File: config.mk
export PLATFORM = ihp-sg13g2
export DESIGN_NAME = multi_fuser
export DESIGN_NICKNAME = d
export VERILOG_FILES = /design/src/rtl/multi_fuser_pkg.sv /design/src/rtl/multi_fuser_chunk_majority.sv /design/src/rtl/multi_fuser.sv
export SDC_FILE = /design/constraint.sdc
export NUM_CORES = 1
export LEC_CHECK = 0
export ABC_AREA = 0
export CORE_ASPECT_RATIO = 2
export CORE_MARGIN = 18
export CORE_UTILIZATION = 30
export DETAILED_ROUTE_END_ITERATION = 12
export DONT_BUFFER_PORTS = 1
export GPL_ROUTABILITY_DRIVEN = 0
export GPL_TIMING_DRIVEN = 0
export MAX_ROUTING_LAYER = Metal4
export PLACE_DENSITY = 0.55
export SKIP_CTS_REPAIR_TIMING = 1
export SLEW_MARGIN = 20
export SYNTH_ARGS = -nofsm -noshare
export SYNTH_HDL_FRONTEND = slang
export SYNTH_SLANG_ARGS = --single-unit
File: constraint.sdc
create_clock -name clk -period 1.24 [get_ports clk]
set_input_delay 0.062 -clock clk [delete_from_list [all_inputs] [get_ports clk]]
set_output_delay 0.062 -clock clk [all_outputs]
set_load 0.03 [all_outputs]
File: src/rtl/multi_fuser_pkg.sv
// multi_fuser_pkg: shared constants for the hypervector fuser.
// Provides HV_DIMENSION / ceilLog2 fallbacks when no project const.vh is
// present, the FSM state encodings and helpers that derive chunk count and
// counter widths. Optional feature macro used by the fuser: FUSER_TIEBREAK_EN.
`ifndef HV_DIMENSION
`define HV_DIMENSION 64
`endif
`ifndef ceilLog2
`define ceilLog2(x) ($clog2(x))
`endif

package multi_fuser_pkg;

  // FSM state encodings
  localparam logic [1:0] ST_IDLE  = 2'd0;
  localparam logic [1:0] ST_ACCUM = 2'd1;
  localparam logic [1:0] ST_HOLD  = 2'd2;

  // Number of chunk passes needed to cover one hypervector
  function automatic int fuser_num_chunks(input int dim, input int chunk_width);
    return dim / chunk_width;
  endfunction

  // Width of the chunk index counter (at least one bit)
  function automatic int fuser_cnt_width(input int num_chunks);
    return (num_chunks > 1) ? $clog2(num_chunks) : 1;
  endfunction

  // Width of a per-bit ones count; NUM_MOD itself must be representable
  function automatic int fuser_count_width(input int num_mod);
    return `ceilLog2(num_mod) + 1;
  endfunction

endpackage

File: src/rtl/multi_fuser_chunk_majority.sv
// fuser_chunk_majority: combinational bitwise majority over NUM_MOD channels
// of one CHUNK_WIDTH-bit chunk. Channel m occupies chunk_in[m*CHUNK_WIDTH +: CHUNK_WIDTH].
// With FUSER_TIEBREAK_EN defined, an exact tie (even NUM_MOD) takes channel 0's
// bit; otherwise a tie resolves to 0.
module fuser_chunk_majority
  import multi_fuser_pkg::*;
#(
  parameter int NUM_MOD     = 3,
  parameter int CHUNK_WIDTH = 16
) (
  input  logic [NUM_MOD*CHUNK_WIDTH-1:0] chunk_in,
  output logic [CHUNK_WIDTH-1:0]         maj_out
);

  localparam int              CNT_W   = fuser_count_width(NUM_MOD);
  localparam logic [CNT_W-1:0] HALF   = CNT_W'(NUM_MOD / 2);
  localparam bit              IS_EVEN = ((NUM_MOD % 2) == 0);
`ifdef FUSER_TIEBREAK_EN
  localparam bit              TIE_TO_CH0 = 1'b1;
`else
  localparam bit              TIE_TO_CH0 = 1'b0;
`endif

  // Population count of one bit column, zero-extending each input bit
  function automatic logic [CNT_W-1:0] count_ones(input logic [NUM_MOD-1:0] bits);
    logic [CNT_W-1:0] acc;
    acc = '0;
    for (int m = 0; m < NUM_MOD; m++) begin
      acc = acc + CNT_W'(bits[m]);
    end
    return acc;
  endfunction

  for (genvar b = 0; b < CHUNK_WIDTH; b++) begin : g_bit
    logic [NUM_MOD-1:0] column;
    logic [CNT_W-1:0]   ones;
    logic               bit_out;

    for (genvar m = 0; m < NUM_MOD; m++) begin : g_col
      assign column[m] = chunk_in[m*CHUNK_WIDTH + b];
    end

    assign ones = count_ones(column);

    // Strict majority wins; an exact tie only exists for even channel counts
    always_comb begin
      if (ones > HALF) begin
        bit_out = 1'b1;
      end else if (IS_EVEN && (ones == HALF)) begin
        bit_out = TIE_TO_CH0 ? column[0] : 1'b0;
      end else begin
        bit_out = 1'b0;
      end
    end

    assign maj_out[b] = bit_out;
  end

endmodule

File: src/rtl/multi_fuser.sv
// multi_fuser: bundles NUM_MOD hypervectors by bitwise majority, one
// CHUNK_WIDTH slice per cycle. Inputs are not buffered: the source holds hvin
// until the single-cycle hvin_ready strobe on the last chunk. The result is
// held with hvout_valid until hvout_ready. Optional macro: FUSER_TIEBREAK_EN
// (ties on even NUM_MOD follow channel 0 instead of resolving to 0).
module multi_fuser
  import multi_fuser_pkg::*;
#(
  parameter int NUM_MOD     = 3,
  parameter int CHUNK_WIDTH = `HV_DIMENSION / 4
) (
  input  logic                             clk,
  input  logic                             rst_n,
  input  logic [NUM_MOD-1:0]               hvin_valid,
  input  logic [NUM_MOD*`HV_DIMENSION-1:0] hvin,
  output logic                             hvin_ready,
  output logic                             hvout_valid,
  input  logic                             hvout_ready,
  output logic [`HV_DIMENSION-1:0]         hvout
);

  localparam int               HV         = `HV_DIMENSION;
  localparam int               NUM_CHUNKS = fuser_num_chunks(HV, CHUNK_WIDTH);
  localparam int               CNT_W      = fuser_cnt_width(NUM_CHUNKS);
  localparam logic [CNT_W-1:0] LAST_CHUNK = CNT_W'(NUM_CHUNKS - 1);

  logic [1:0]                   state_r;
  logic [1:0]                   state_next;
  logic [CNT_W-1:0]             chunk_r;
  logic [CNT_W-1:0]             chunk_next;
  logic                         ready_r;
  logic                         ready_next;
  logic                         valid_r;
  logic                         valid_next;
  logic [HV-1:0]                hvout_r;
  logic [31:0]                  chunk_base;
  logic [NUM_MOD*CHUNK_WIDTH-1:0] chunk_bits;
  logic [CHUNK_WIDTH-1:0]       chunk_maj;
  logic                         all_valid;

  assign all_valid  = &hvin_valid;
  assign chunk_base = 32'(chunk_r) * 32'(CHUNK_WIDTH);

  // Gather the current chunk of every channel straight from the held input
  for (genvar m = 0; m < NUM_MOD; m++) begin : g_sel
    assign chunk_bits[m*CHUNK_WIDTH +: CHUNK_WIDTH] = hvin[m*HV + chunk_base +: CHUNK_WIDTH];
  end

  fuser_chunk_majority #(
    .NUM_MOD     (NUM_MOD),
    .CHUNK_WIDTH (CHUNK_WIDTH)
  ) u_majority (
    .chunk_in (chunk_bits),
    .maj_out  (chunk_maj)
  );

  // Next-state logic: accept only on a full valid set, walk the chunks, then hold
  always_comb begin
    state_next = state_r;
    chunk_next = chunk_r;
    valid_next = valid_r;
    case (state_r)
      ST_IDLE: begin
        if (all_valid) begin
          state_next = ST_ACCUM;
          chunk_next = '0;
        end else begin
          state_next = ST_IDLE;
        end
      end
      ST_ACCUM: begin
        // Valid drops in this state are deliberately ignored
        if (chunk_r == LAST_CHUNK) begin
          state_next = ST_HOLD;
          chunk_next = '0;
          valid_next = 1'b1;
        end else begin
          chunk_next = chunk_r + CNT_W'(1);
        end
      end
      ST_HOLD: begin
        if (hvout_ready) begin
          state_next = ST_IDLE;
          valid_next = 1'b0;
        end else begin
          state_next = ST_HOLD;
        end
      end
      default: begin
        state_next = ST_IDLE;
        chunk_next = '0;
        valid_next = 1'b0;
      end
    endcase
  end

  // The consume strobe is registered: raise it for the cycle that works on the last chunk
  always_comb begin
    if ((state_next == ST_ACCUM) && (chunk_next == LAST_CHUNK)) begin
      ready_next = 1'b1;
    end else begin
      ready_next = 1'b0;
    end
  end

  // Control registers; reset abandons any in-flight operation immediately
  always_ff @(posedge clk or negedge rst_n) begin
    if (!rst_n) begin
      state_r <= ST_IDLE;
      chunk_r <= '0;
      ready_r <= 1'b0;
      valid_r <= 1'b0;
    end else begin
      state_r <= state_next;
      chunk_r <= chunk_next;
      ready_r <= ready_next;
      valid_r <= valid_next;
    end
  end

  // Result register: one chunk written per ACCUM cycle, other chunks keep their old value
  always_ff @(posedge clk or negedge rst_n) begin
    if (!rst_n) begin
      hvout_r <= '0;
    end else if (state_r == ST_ACCUM) begin
      hvout_r[chunk_base +: CHUNK_WIDTH] <= chunk_maj;
    end else begin
      hvout_r <= hvout_r;
    end
  end

  assign hvin_ready  = ready_r;
  assign hvout_valid = valid_r;
  assign hvout       = hvout_r;

endmodule

=== Yosys cells after proc, flatten, opt, wreduce, memory -nomap -nowiden ===
Index checks and enable logic that the tools add are counted.

* Add/subtract/negate cells: 36
* $mul: 0
* Div/mod/pow operators: 0
* $lt $le $gt $ge: 16
* Eq/ne operators: 7
* Shift-type cells: 5
* Multiplexer cells: 28
* Bitwise operators: 1
* Reductions and logical operators: 4

{| class="wikitable"
|+ Operators by type and width
! operator !! count
|-
| 192-bit by 10-bit variable part select with 16-bit output || 1
|-
| 192-bit by 7-bit variable part select with 16-bit output || 1
|-
| 192-bit by 9-bit variable part select with 16-bit output || 1
|-
| 64-bit bitwise mux || 1
|-
| 16-bit by 34-bit variable shift with 64-bit output (first input constant) || 1
|-
| 16-bit by 34-bit variable part select with 64-bit output || 1
|-
| 3-bit by 1-bit adder with 3-bit output || 16
|-
| 3-bit by 1-bit > comparator with 1-bit output (second input constant) || 16
|-
| 6-bit negator with 34-bit output || 1
|-
| 1-bit by 1-bit adder with 2-bit output || 16
|-
| 1-bit two-way mux || 20
|-
| 2-bit one-hot mux with 3 select lines || 2
|-
| 8-bit by 6-bit adder with 9-bit output (first input constant) || 1
|-
| 7-bit by 6-bit adder with 8-bit output (first input constant) || 1
|-
| 2-bit two-way mux || 4
|-
| 2-bit == test (second input constant) || 3
|-
| 3-bit AND reduction || 2
|-
| 2-bit by 1-bit == test with 1-bit output (second input constant) || 2
|-
| 2-bit != test (second input constant) || 2
|-
| 1-bit one-hot mux with 3 select lines || 1
|-
| 2-bit by 1-bit adder with 2-bit output (second input constant) || 1
|-
| 2-bit logical NOT || 1
|-
| 1-bit logical AND || 1
|-
| 1-bit NOT || 1
|}

* Register bits: 70
* Latch bits: 0
* Memory bits (writable): 0
* ROM bits: 0
* Input bits: 198
* Word-level logic and storage cells: 102
* Memories kept: 0

=== Logic depth before layout (Yosys ltp) ===
Gate-level depths: netlist of the first run.

* Word-level depth: 8
* Depth in mapped cells: 8
* Depth with buffers taken out: 4

=== Hierarchy ===
Synthesis of the first run repeated with hierarchy kept, for this count alone.

* Cell total of the unflattened synthesis: 291
* Area total of the unflattened synthesis: 7598.7 sq um

{| class="wikitable"
|+ By module, submodules not included
! module !! times used !! cells an instance !! area an instance (sq um) !! sequential area each (sq um)
|-
| multi_fuser || 1 || 227 || 7018.1 || 3429.2
|-
| fuser_chunk_majority || 1 || 64 || 580.6 || 0.0
|}

=== Worst setup path after synthesis of the first run ===
No wires, ideal clock.

* Path kind: register -> register
* Start: register chunk_r[0]
* End: register hvout_r[0] (netlist: hvout[0])
* Data arrival time: 0.931 ns
* Data required time: 1.112 ns
* Path slack: 0.182 ns
* Stages on the path, launching flop included: 8
* Buffers on the path: 3
* Path through: dfrbpq_1 -> buf_8 -> buf_16 -> buf_8 -> mux4_1 -> a21o_1 -> o21ai_1 -> o21ai_1

* Longest elaborated chain between the ends: 8
* Elaborated cells on any way between the ends: 73

{| class="wikitable"
|+ Ends and longest elaborated chain
! element !! RTL line !! RTL
|-
| start: declaration || multi_fuser.sv:29 || <nowiki>logic [CNT_W-1:0] chunk_r;</nowiki>
|-
| start signal: assignment || multi_fuser.sv:115 || <nowiki>chunk_r <= chunk_next;</nowiki>
|-
| 7-bit by 6-bit adder with 8-bit output || multi_fuser.sv:46 || <nowiki>assign chunk_bits[m*CHUNK_WIDTH +: CHUNK_WIDTH] = hvin[m*HV + chunk_base +: CHUNK_WIDTH];</nowiki>
|-
| 192-bit by 9-bit variable part select with 16-bit output || multi_fuser.sv:46 ||
|-
| 1-bit by 1-bit adder with 2-bit output || multi_fuser_chunk_majority.sv:29 || <nowiki>acc = acc + CNT_W'(bits[m]);</nowiki>
|-
| 3-bit by 1-bit adder with 3-bit output || multi_fuser_chunk_majority.sv:29 ||
|-
| 3-bit by 1-bit > comparator with 1-bit output || multi_fuser_chunk_majority.sv:47 || <nowiki>if (ones > HALF) begin</nowiki>
|-
| 1-bit two-way mux || multi_fuser_chunk_majority.sv:47 ||
|-
| 16-bit by 34-bit variable part select with 64-bit output || multi_fuser.sv:126 || <nowiki>hvout_r[chunk_base +: CHUNK_WIDTH] <= chunk_maj;</nowiki>
|-
| 64-bit bitwise mux (*) || multi_fuser.sv:126 ||
|-
| end signal: indexed assignment || multi_fuser.sv:126 ||
|-
| end signal: assignment || multi_fuser.sv:128 || <nowiki>hvout_r <= hvout_r;</nowiki>
|-
| end: declaration || multi_fuser.sv:35 || <nowiki>logic [HV-1:0] hvout_r;</nowiki>
|}

Every way passes the cells marked *; elsewhere a longest branch is shown, timed or not.
A chain may end at the register's enable or synchronous reset.

=== Worst setup path in the final report of the first run ===
* Start: register chunk_r[0]
* End: register hvout_r[33] (netlist: hvout[33])

Same word-level chain as after synthesis.

==> results.ini, run 1 <==
[floorplan]
die_w_um = 146.3
initial_core_util = 0.3030
dieArea_um2 = 37550
die_h_um = 256.6
rows = 58
num_tap_cells = 0
coreArea_um2 = 24100
pin_count = 264

[outcome]
status = finished, violations left
violations = negative hold slack, max-fanout violations

[power]
comb_power_share = 0.390
sw_frac_of_total = 0.3177
power.share.clock = 0.189
switching_power_mw = 4.601
powerDensity_nw_per_um2 = 1565
seq_power_share = 0.421
power.internal_mw = 9.880
vdd_drop_max_mv = 14.19
cellLeakagePower_nw = 1020

[layout]
antenna_cells = 0
syn_to_final_growth_pct = 26.76
multi_input_area_um2 = 3427
final_layout_size_suffix_gt1_frac = 0.2096
final.fill_count = 1418
nNetsFinal = 605
regArea_um2 = 3433
final_core_util = 0.3841

[setup_path]
end_kind = flip-flop
rr_endpoint = hvout[33]
worstPathMaxFanout = 8
cp.required_ns = 1.41
critPathKind = reg2reg
reg2reg_from = chunk_r[0]
r2r_slack_ns = 0.01
startpoint = chunk_r[0]
start_kind = flip-flop
ff2ff_path_depth = 9
crit_arrival_ns = 1.40

[timing]
finalHoldViolations = 16
worst_slew_pin_slew_ns = 0.2102
finalCritPeriodShare = 0.9886
setup-violations-final = 0
slew_viol_final = 0
rsz0062_at_grt = true
finalClockSkew_ns = 0.005581
final.min_clock_period_ns = 1.226
relSlewSlack = 0.9162
drv_fanout = 4
hold_ws_ns = -0.006507
fmax_ghz = 0.8157

[synthesis]
synthCells = 331
syn-num-nets = 529
netlist_area_um2 = 7301
yosysTopAreaCell = dfrbpq_1
synthTopCellsByCount = 83 x o21ai_1, 70 x dfrbpq_1, 68 x nand2_1
yosysMostFrequentCell = o21ai_1
yosysSeqAreaShare = 0.4697
syn_area_per_cell_um2 = 22.06
ys_ff_latch = 70
synth_cell_type_count = 21
synth_ff_type = dfrbpq_1
yosys_warnings = 1
synth_top_area_share = 0.4697
yosys-top-cells-area = dfrbpq_1 47%, mux4_1 25%, o21ai_1 10%

[global_routing]
grt_pass1_vias = 3080
grt_pass1_wl_mm = 28.64
grt_start_max_net_pins = 71
antenna_found_initial = 0
grt_overflow = 0
track_usage = 0.1049

[placed_design]
portBuffers = 0
post-dp-hpwl_mm = 17.84

[drt]
first_pass_iters = 4
metal2_length_mm = 9.727
viasPerCell = 7.239
antenna_left = 0
route.final.wire_length_mm = 21.15
drt-initial-drc-count = 160
remaining_drc_errors = 0
avgRoutedWirePerCell_um = 50.96
wl_metal3_mm = 10.89
wl_metal4_um = 530
route.vias.total = 3004

[clocking]
cts_root_buf = buf_8
worstSkewPairLatency_ns = 0.29
cts.path.max_buffers = 2
cts_sinks = 70
cts_max_level = 4
cts_buffers = 17
cts_tree = done
clkTransAtPathRegs_ns = 0.03

[run]
drv_cap = 0

[hold_path]
hold_path.class = in2async

-- flip-flops by register name, summed over array words and instances, names as in the netlist --
register     count
hvout           64
chunk_r          2
hvin_ready       1
state_r          2
hvout_valid      1
-- layout by cell type, fill, tap and decap left out, types with 11 or more instances in the layout --
cell      synthesis  routed
o21ai_1          83      83
nand2_1          68      68
dfrbpq_1         70      68
mux4_1           48      48
buf_16            3      32
buf_2             6      27
a21o_1           16      16
buf_1            13      16
buf_4             2      14
inv_1             3      13
buf_8             5      11
-- power groups by stage --
| stage | sequential, mW | clock (mW) | combinational, mW |
|---|---|---|---|
| 3_5_place_dp | 6.15 | 0 | 4.49 |
| 4_1_cts | 6.13 | 2.78 | 4.51 |
| 6_report | 6.10 | 2.74 | 5.64 |
| 2_1_floorplan | 5.84 | 0 | 3.48 |
| 3_3_place_gp | 6.13 | 0 | 4.24 |
| 5_1_grt | 6.21 | 2.89 | 6.08 |
-- worst max path at each step --
| stage | slack, ns | end | depth (start not counted) |
|---|---|---|---|
| 4_1_cts | -0.73 | hvout[37] | 11 |
| 3_5_place_dp | -0.72 | hvout[42] | 11 |
| 5_1_grt | -0.09 | hvout[15] | 9 |
| 3_3_place_gp | -0.01 | hvout[4] | 6 |
| 2_1_floorplan | 0.18 | hvout[0] | 7 |
| 6_report | 0.01 | hvout[33] | 9 |
-- per-stage QoR --
| stage | TNS (ns) | cell area, µm² | power (mW) | worst slack [ns] | std cells |
|---|---|---|---|---|---|
| floorplan | 0 | 7301 | 9.327 | 0.1818 | 331 |
| global placement | -0.02406 | 7301 | 10.37 | -0.01379 | 331 |
| detailed placement | -38.05 | 7461 | 10.64 | -0.7237 | 353 |
| CTS | -37.77 | 8265 | 13.42 | -0.7318 | 380 |
| global route | -2.108 | 9255 | 15.18 | -0.08538 | 415 |
| finish | 0 | 9255 | 14.48 | 0.01413 | 415 |
-- worst max-delay path, cell delays in order (launching register included) --
cell      delay, ns
dfrbpq_2       0.21
buf_16         0.09
buf_16         0.07
buf_16         0.07
buf_2          0.08
mux4_1         0.22
a21o_1         0.11
o21ai_1        0.04
buf_2          0.12
o21ai_1        0.08
-- logic make-up after synthesis --
family          synth area share
compound gates            0.1322
simple gates             0.08424
xor+xnor                0.001988
buf+inv                  0.06138
flops                     0.4697
mux                       0.2505
-- routing by layer --
layer,part of all wire,up-vias,GRT usage
Metal1,-,1507,-
Metal2,0.46,1440,0.1727
Metal3,0.51,57,0.1328
Metal4,0.025,0,0
Metal5,0,-,-
-- cell type report --
cell class / count / share of cell area
clock inverters: 10 / 0.005881
clock buffers: 17 / 0.08096
plain buffers: 28 / 0.05685
inverters: 3 / 0.001764
flip-flops and latches: 70 / 0.3709
multi-input cells: 229 / 0.3703
repair buffers: 58 / 0.1133
No activity file was read; power rests on OpenSTA's default activity.
==> run 2: changes to the inputs <==
--- a/config.mk
+++ b/config.mk
@@ -5,7 +5,6 @@
 export SDC_FILE = /design/constraint.sdc
 export NUM_CORES = 1
 export LEC_CHECK = 0
-export ABC_AREA = 0
 export CORE_ASPECT_RATIO = 2
 export CORE_MARGIN = 18
 export CORE_UTILIZATION = 30
==> constraint.sdc (replaced) <==
create_clock -name clk -period 1.24 [get_ports clk]
set_input_delay 0.186 -clock clk [delete_from_list [all_inputs] [get_ports clk]]
set_output_delay 0.186 -clock clk [all_outputs]
set_load 0.03 [all_outputs]
==> results.ini, run 2 (synthesized netlist as in run 1, its figures left out) <==
[outcome]
status = finished, violations left  ; unchanged
violations = negative hold slack, max-fanout violations  ; unchanged

[layout]
mostFrequentLayoutCell = o21ai_1  ; unchanged
nNetsFinal = 601  ; was 605
most-common-layout-cells = 83 x o21ai_1, 68 x nand2_1, 68 x dfrbpq_1  ; unchanged
antenna_cells = 0  ; unchanged
final_layout_size_suffix_gt1_frac = 0.2068  ; was 0.2096
final.fill_count = 1424  ; was 1,418
largest_reg_flops = 64  ; unchanged
final_core_util = 0.3789  ; was 0.3841
stdcell_area_um2 = 9132  ; was 9255 µm²
final_cells = 411  ; was 415
syn_to_final_growth_pct = 25.07  ; was 26.76%

[power]
comb_power_share = 0.388  ; was 0.390
powerDensity_nw_per_um2 = 1582  ; was 1565 nW/µm²
power.total_mw = 14.45  ; was 14.48 mW
power.share.clock = 0.190  ; was 0.189
vdd_drop_max_mv = 14.26  ; was 14.19 mV
power.internal_mw = 9.865  ; was 9.880 mW
switching_power_mw = 4.580  ; was 4.601 mW
seq_power_share = 0.422  ; was 0.421
sw_frac_of_total = 0.3171  ; was 0.3177
cellLeakagePower_nw = 1025  ; was 1020 nW

[global_routing]
track_usage = 0.1049  ; unchanged
grt_overflow = 0  ; unchanged
antenna_found_initial = 0  ; unchanged
grt_pass1_vias = 3080  ; unchanged
grt_pass1_wl_mm = 28.64  ; unchanged
grt_start_max_net_pins = 71  ; unchanged

[clocking]
clkTransAtPathRegs_ns = 0.03  ; about the same
cts_sinks = 70  ; unchanged
cts_root_buf = buf_8  ; unchanged
worstSkewPairLatency_ns = 0.29  ; about the same
cts_max_level = 4  ; unchanged
cts.path.max_buffers = 2  ; unchanged
cts_tree = done  ; unchanged
cts_buffers = 17  ; unchanged

[floorplan]
die_w_um = 146.3  ; unchanged
initial_core_util = 0.3030  ; unchanged
num_tap_cells = 0  ; unchanged
pin_count = 264  ; unchanged
coreArea_um2 = 24100  ; unchanged
rows = 58  ; unchanged
dieArea_um2 = 37550  ; unchanged
die_h_um = 256.6  ; unchanged

[drt]
viasPerCell = 7.255  ; was 7.239
antenna_left = 0  ; unchanged
route.vias.total = 2982  ; was 3,004
avgRoutedWirePerCell_um = 51.20  ; was 50.96 µm
first_pass_iters = 4  ; unchanged
drt-initial-drc-count = 153  ; was 160
remaining_drc_errors = 0  ; unchanged
route.final.wire_length_mm = 21.04  ; was 21.15 mm

[setup_path]
cp.required_ns = 1.41  ; about the same
r2r_slack_ns = 0.02  ; was 0.01 ns
crit_path_cell_trace = buf_16 > buf_16 > buf_16 > buf_2 > mux4_1 > a21o_1 > o21ai_1 > buf_2 > o21ai_1  ; unchanged
rr_endpoint = hvout[33]  ; unchanged
reg2reg_from = chunk_r[0]  ; unchanged
ff2ff_path_depth = 9  ; unchanged
max_stage_delay_ns = 0.22  ; about the same
critPathKind = reg2reg  ; unchanged
cpMostUsedCell = buf_16  ; unchanged
end_kind = flip-flop  ; unchanged
start_kind = flip-flop  ; unchanged
cp_slowest_cell = mux4_1  ; unchanged
crit_arrival_ns = 1.39  ; was 1.40 ns
worstPathMaxFanout = 8  ; unchanged

[timing]
worst_slew_pin_slew_ns = 0.2098  ; was 0.2102 ns
relSlewSlack = 0.9163  ; was 0.9162
finalClockSkew_ns = 0.005234  ; was 0.005581 ns
finalCritPeriodShare = 0.9874  ; was 0.9886
drv_fanout = 2  ; was 4
hold_ws_ns = -0.0003625  ; was -0.006507 ns
setup-violations-final = 0  ; unchanged
final.min_clock_period_ns = 1.224  ; was 1.226 ns
tns_ns = 0  ; unchanged
finalHoldViolations = 1  ; was 16
rsz0062_at_grt = true  ; unchanged
slew_viol_final = 0  ; unchanged
fmax_ghz = 0.8167  ; was 0.8157 GHz

[placed_design]
placed_area_um2 = 7461  ; unchanged
portBuffers = 0  ; unchanged
post-dp-hpwl_mm = 17.84  ; unchanged
placed_cells = 353  ; unchanged

[run]
drv_cap = 0  ; unchanged

[hold_path]
hold_path.class = in2async  ; unchanged

run 2: worst max-delay path: cells and delay by family, from the launching register on:
family,cells,cell delay [ns]
flops,1,0.21
buf+inv,5,0.43
mux,1,0.22
compound gates,3,0.23
run 2: power by group through the flow:
stage	clock network (mW)	logic (mW)	registers [mW]
final	2.74	5.60	6.10
after global routing	2.89	6.03	6.21
after CTS	2.78	4.51	6.13
after detailed placement	0	4.49	6.15
after global placement	0	4.24	6.13
after floorplan	0	3.48	5.84
run 2: layout make-up:
| class | count | area, µm² | share of cell area |
|---|---|---|---|
| inverters | 3 | 16.33 | 0.001788 |
| flip-flops and latches | 70 | 3433 | 0.3759 |
| multi-input cells | 229 | 3427 | 0.3753 |
| plain buffers | 28 | 526.2 | 0.05762 |
| repair buffers | 54 | 925.3 | 0.1013 |
| clock inverters | 10 | 54.43 | 0.005961 |
| clock buffers | 17 | 749.3 | 0.08206 |
run 2: through the flow:
step | hold slack (ns) | setup slack [ns]
2_1_floorplan | 0.2715 | 0.1818
3_3_place_gp | 0.3030 | -0.01379
5_1_grt | 0.004830 | -0.08538
4_1_cts | -0.01795 | -0.7318
6_report | -0.0003625 | 0.01558
3_5_place_dp | 0.3027 | -0.7237
run 2: how the worst max path moves through the flow:
stage,slack [ns],depth (start not counted),startpoint,endpoint
global placement,-0.01,6,chunk_r[0],hvout[4]
detailed placement,-0.72,11,chunk_r[0],hvout[42]
CTS,-0.73,11,chunk_r[0],hvout[37]
global route,-0.09,9,chunk_r[0],hvout[15]
floorplan,0.18,7,chunk_r[0],hvout[0]
finish,0.02,9,chunk_r[0],hvout[33]
run 2: routing by layer:
metal,share of wire,wire length (µm),GRT usage,vias up
Metal1,-,-,-,1499
Metal3,0.52,10870,0.1328,35
Metal5,0,0,-,-
Metal2,0.47,9815,0.1727,1448
Metal4,0.017,358,0,0
==> run 3: changes to the inputs <==
==> constraint.sdc (replaced) <==
create_clock -name clk -period 1.3 [get_ports clk]
set_input_delay 0.195 -clock clk [delete_from_list [all_inputs] [get_ports clk]]
set_output_delay 0.195 -clock clk [all_outputs]
set_load 0.03 [all_outputs]
==> results.ini, run 3 (synthesized netlist as in run 1, its figures left out) <==
[outcome]
status = finished, violations left  ; unchanged
violations = max-fanout violations  ; was negative hold slack, max-fanout violations

[timing]
setup-violations-final = 0  ; unchanged
fmax_ghz = 0.7962  ; was 0.8167 GHz
worst_slew_pin_slew_ns = 0.2110  ; was 0.2098 ns
finalHoldViolations = 0  ; was 1
relSlewSlack = 0.9158  ; was 0.9163
hold_ws_ns = 0.006213  ; was -0.0003625 ns
setup_slack_ns = 0.04410  ; was 0.01558 ns
slew_viol_final = 0  ; unchanged
finalClockSkew_ns = 0.005242  ; was 0.005234 ns
drv_fanout = 2  ; unchanged
finalCritPeriodShare = 0.9661  ; was 0.9874
rsz0062_at_grt = true  ; unchanged
final.min_clock_period_ns = 1.256  ; was 1.224 ns

[layout]
antenna_cells = 0  ; unchanged
mostFrequentLayoutCell = o21ai_1  ; unchanged
final_core_util = 0.3711  ; was 0.3789
syn_to_final_growth_pct = 22.49  ; was 25.07%
final_layout_size_suffix_gt1_frac = 0.1970  ; was 0.2068
most-common-layout-cells = 83 x o21ai_1, 70 x dfrbpq_1, 68 x nand2_1  ; was 83 x o21ai_1, 68 x nand2_1, 68 x dfrbpq_1
nNetsFinal = 596  ; was 601
largest_reg_flops = 64  ; unchanged
final_cells = 406  ; was 411
final.fill_count = 1440  ; was 1,424

[floorplan]
coreArea_um2 = 24100  ; unchanged
die_h_um = 256.6  ; unchanged
pin_count = 264  ; unchanged
die_w_um = 146.3  ; unchanged
dieArea_um2 = 37550  ; unchanged
num_tap_cells = 0  ; unchanged
rows = 58  ; unchanged
initial_core_util = 0.3030  ; unchanged

[clocking]
cts_sinks = 70  ; unchanged
cts_tree = done  ; unchanged
cts_buffers = 17  ; unchanged
cts.path.max_buffers = 2  ; unchanged
clkTransAtPathRegs_ns = 0.03  ; about the same
worstSkewPairLatency_ns = 0.29  ; about the same
cts_root_buf = buf_8  ; unchanged
cts_max_level = 4  ; unchanged

[global_routing]
metal4_usage = 0  ; unchanged
grt_start_max_net_pins = 71  ; unchanged
grt_pass1_wl_mm = 28.64  ; unchanged
grt_overflow = 0  ; unchanged
grt_pass1_vias = 3080  ; unchanged
antenna_found_initial = 0  ; unchanged
gr-max-usage-layer = Metal2  ; unchanged
metal2_usage = 0.1727  ; unchanged
track_usage = 0.1049  ; unchanged
gr-usage-metal3 = 0.1328  ; unchanged

[run]
drv_cap = 0  ; unchanged

[power]
vdd_drop_max_mv = 13.60  ; was 14.26 mV
power.total_mw = 13.54  ; was 14.45 mW
cellLeakagePower_nw = 1030  ; was 1025 nW
powerDensity_nw_per_um2 = 1514  ; was 1582 nW/µm²

[drt]
route.vias.total = 2913  ; was 2,982
viasPerCell = 7.175  ; was 7.255
route.final.wire_length_mm = 20.90  ; was 21.04 mm
avgRoutedWirePerCell_um = 51.48  ; was 51.20 µm
antenna_left = 0  ; unchanged
remaining_drc_errors = 0  ; unchanged
drt-initial-drc-count = 155  ; was 153
first_pass_iters = 4  ; unchanged

[placed_design]
pre_cts_slack_ns = -0.6637  ; was -0.7237 ns
portBuffers = 0  ; unchanged
post-dp-hpwl_mm = 17.84  ; unchanged
placed_cells = 353  ; unchanged

[setup_path]
crit_arrival_ns = 1.43  ; was 1.39 ns
cp.required_ns = 1.47  ; was 1.41 ns
start_kind = flip-flop  ; unchanged
critPathKind = reg2reg  ; unchanged
end_kind = flip-flop  ; unchanged
worstPathMaxFanout = 8  ; unchanged

[hold_path]
hold_path.class = in2async  ; unchanged

run 3: cell types whose count changed in the layout (fill, tap and decap cells not counted), sizes merged:
cell  before  now
buf       98   93
run 3: area by class of cell:
cell class                 count  area [µm²]  area share
buffer                        29       517.1     0.05782
inverter                       3       16.33    0.001826
sequential                    70        3429      0.3834
clock buffer                  17       749.3     0.08379
multi-input combinational    229        3424      0.3828
clock inverter                10       54.43    0.006086
timing repair buffer          48       753.0     0.08420
run 3: metrics by stage:
stage / instance area (µm²) / setup TNS [ns]
finish: 8943 / 0
global route: 8943 / -0.7177
CTS: 8265 / -33.57
detailed placement: 7461 / -33.85
global placement: 7301 / 0
floorplan: 7301 / 0
run 3: final timing paths:
| kind | from | to | slack [ns] | cells past startpoint |
|---|---|---|---|---|
| setup / recovery | chunk_r[0] | hvout[6] | 0.04 | 10 |
| min in group clk | hvout_ready | state_r[1] | 0.05 | 3 |
| hold reg to reg | state_r[1] | state_r[0] | 0.31 | 1 |
| setup reg to reg | chunk_r[0] | hvout[6] | 0.04 | 10 |
| max in group asynchronous | rst_n | hvout[55] | 0.91 | 1 |
| hold / removal | rst_n | hvout[58] | 0.006 | 0 |
run 3: worst max-delay path: stages, from the launching register on:
cell and delay [ns]:
dfrbpq_1 0.18, buf_8 0.08, buf_16 0.07, buf_16 0.07
buf_8 0.07, buf_8 0.08, mux4_1 0.24, a21o_1 0.12
o21ai_1 0.04, buf_2 0.12, o21ai_1 0.07
run 3: where the power goes:
group          total, mW  switching [mW]  internal (mW)
Sequential          5.80            1.39           4.40
Clock               2.62           0.757           1.86
Combinational       5.12            2.17           2.95
run 3: metal layers:
| layer | vias to the layer above | wire length, µm |
|---|---|---|
| Metal3 | 23 | 10780 |
| Metal2 | 1402 | 9952 |
| Metal1 | 1488 | - |
| Metal4 | 0 | 169 |
| Metal5 | - | 0 |
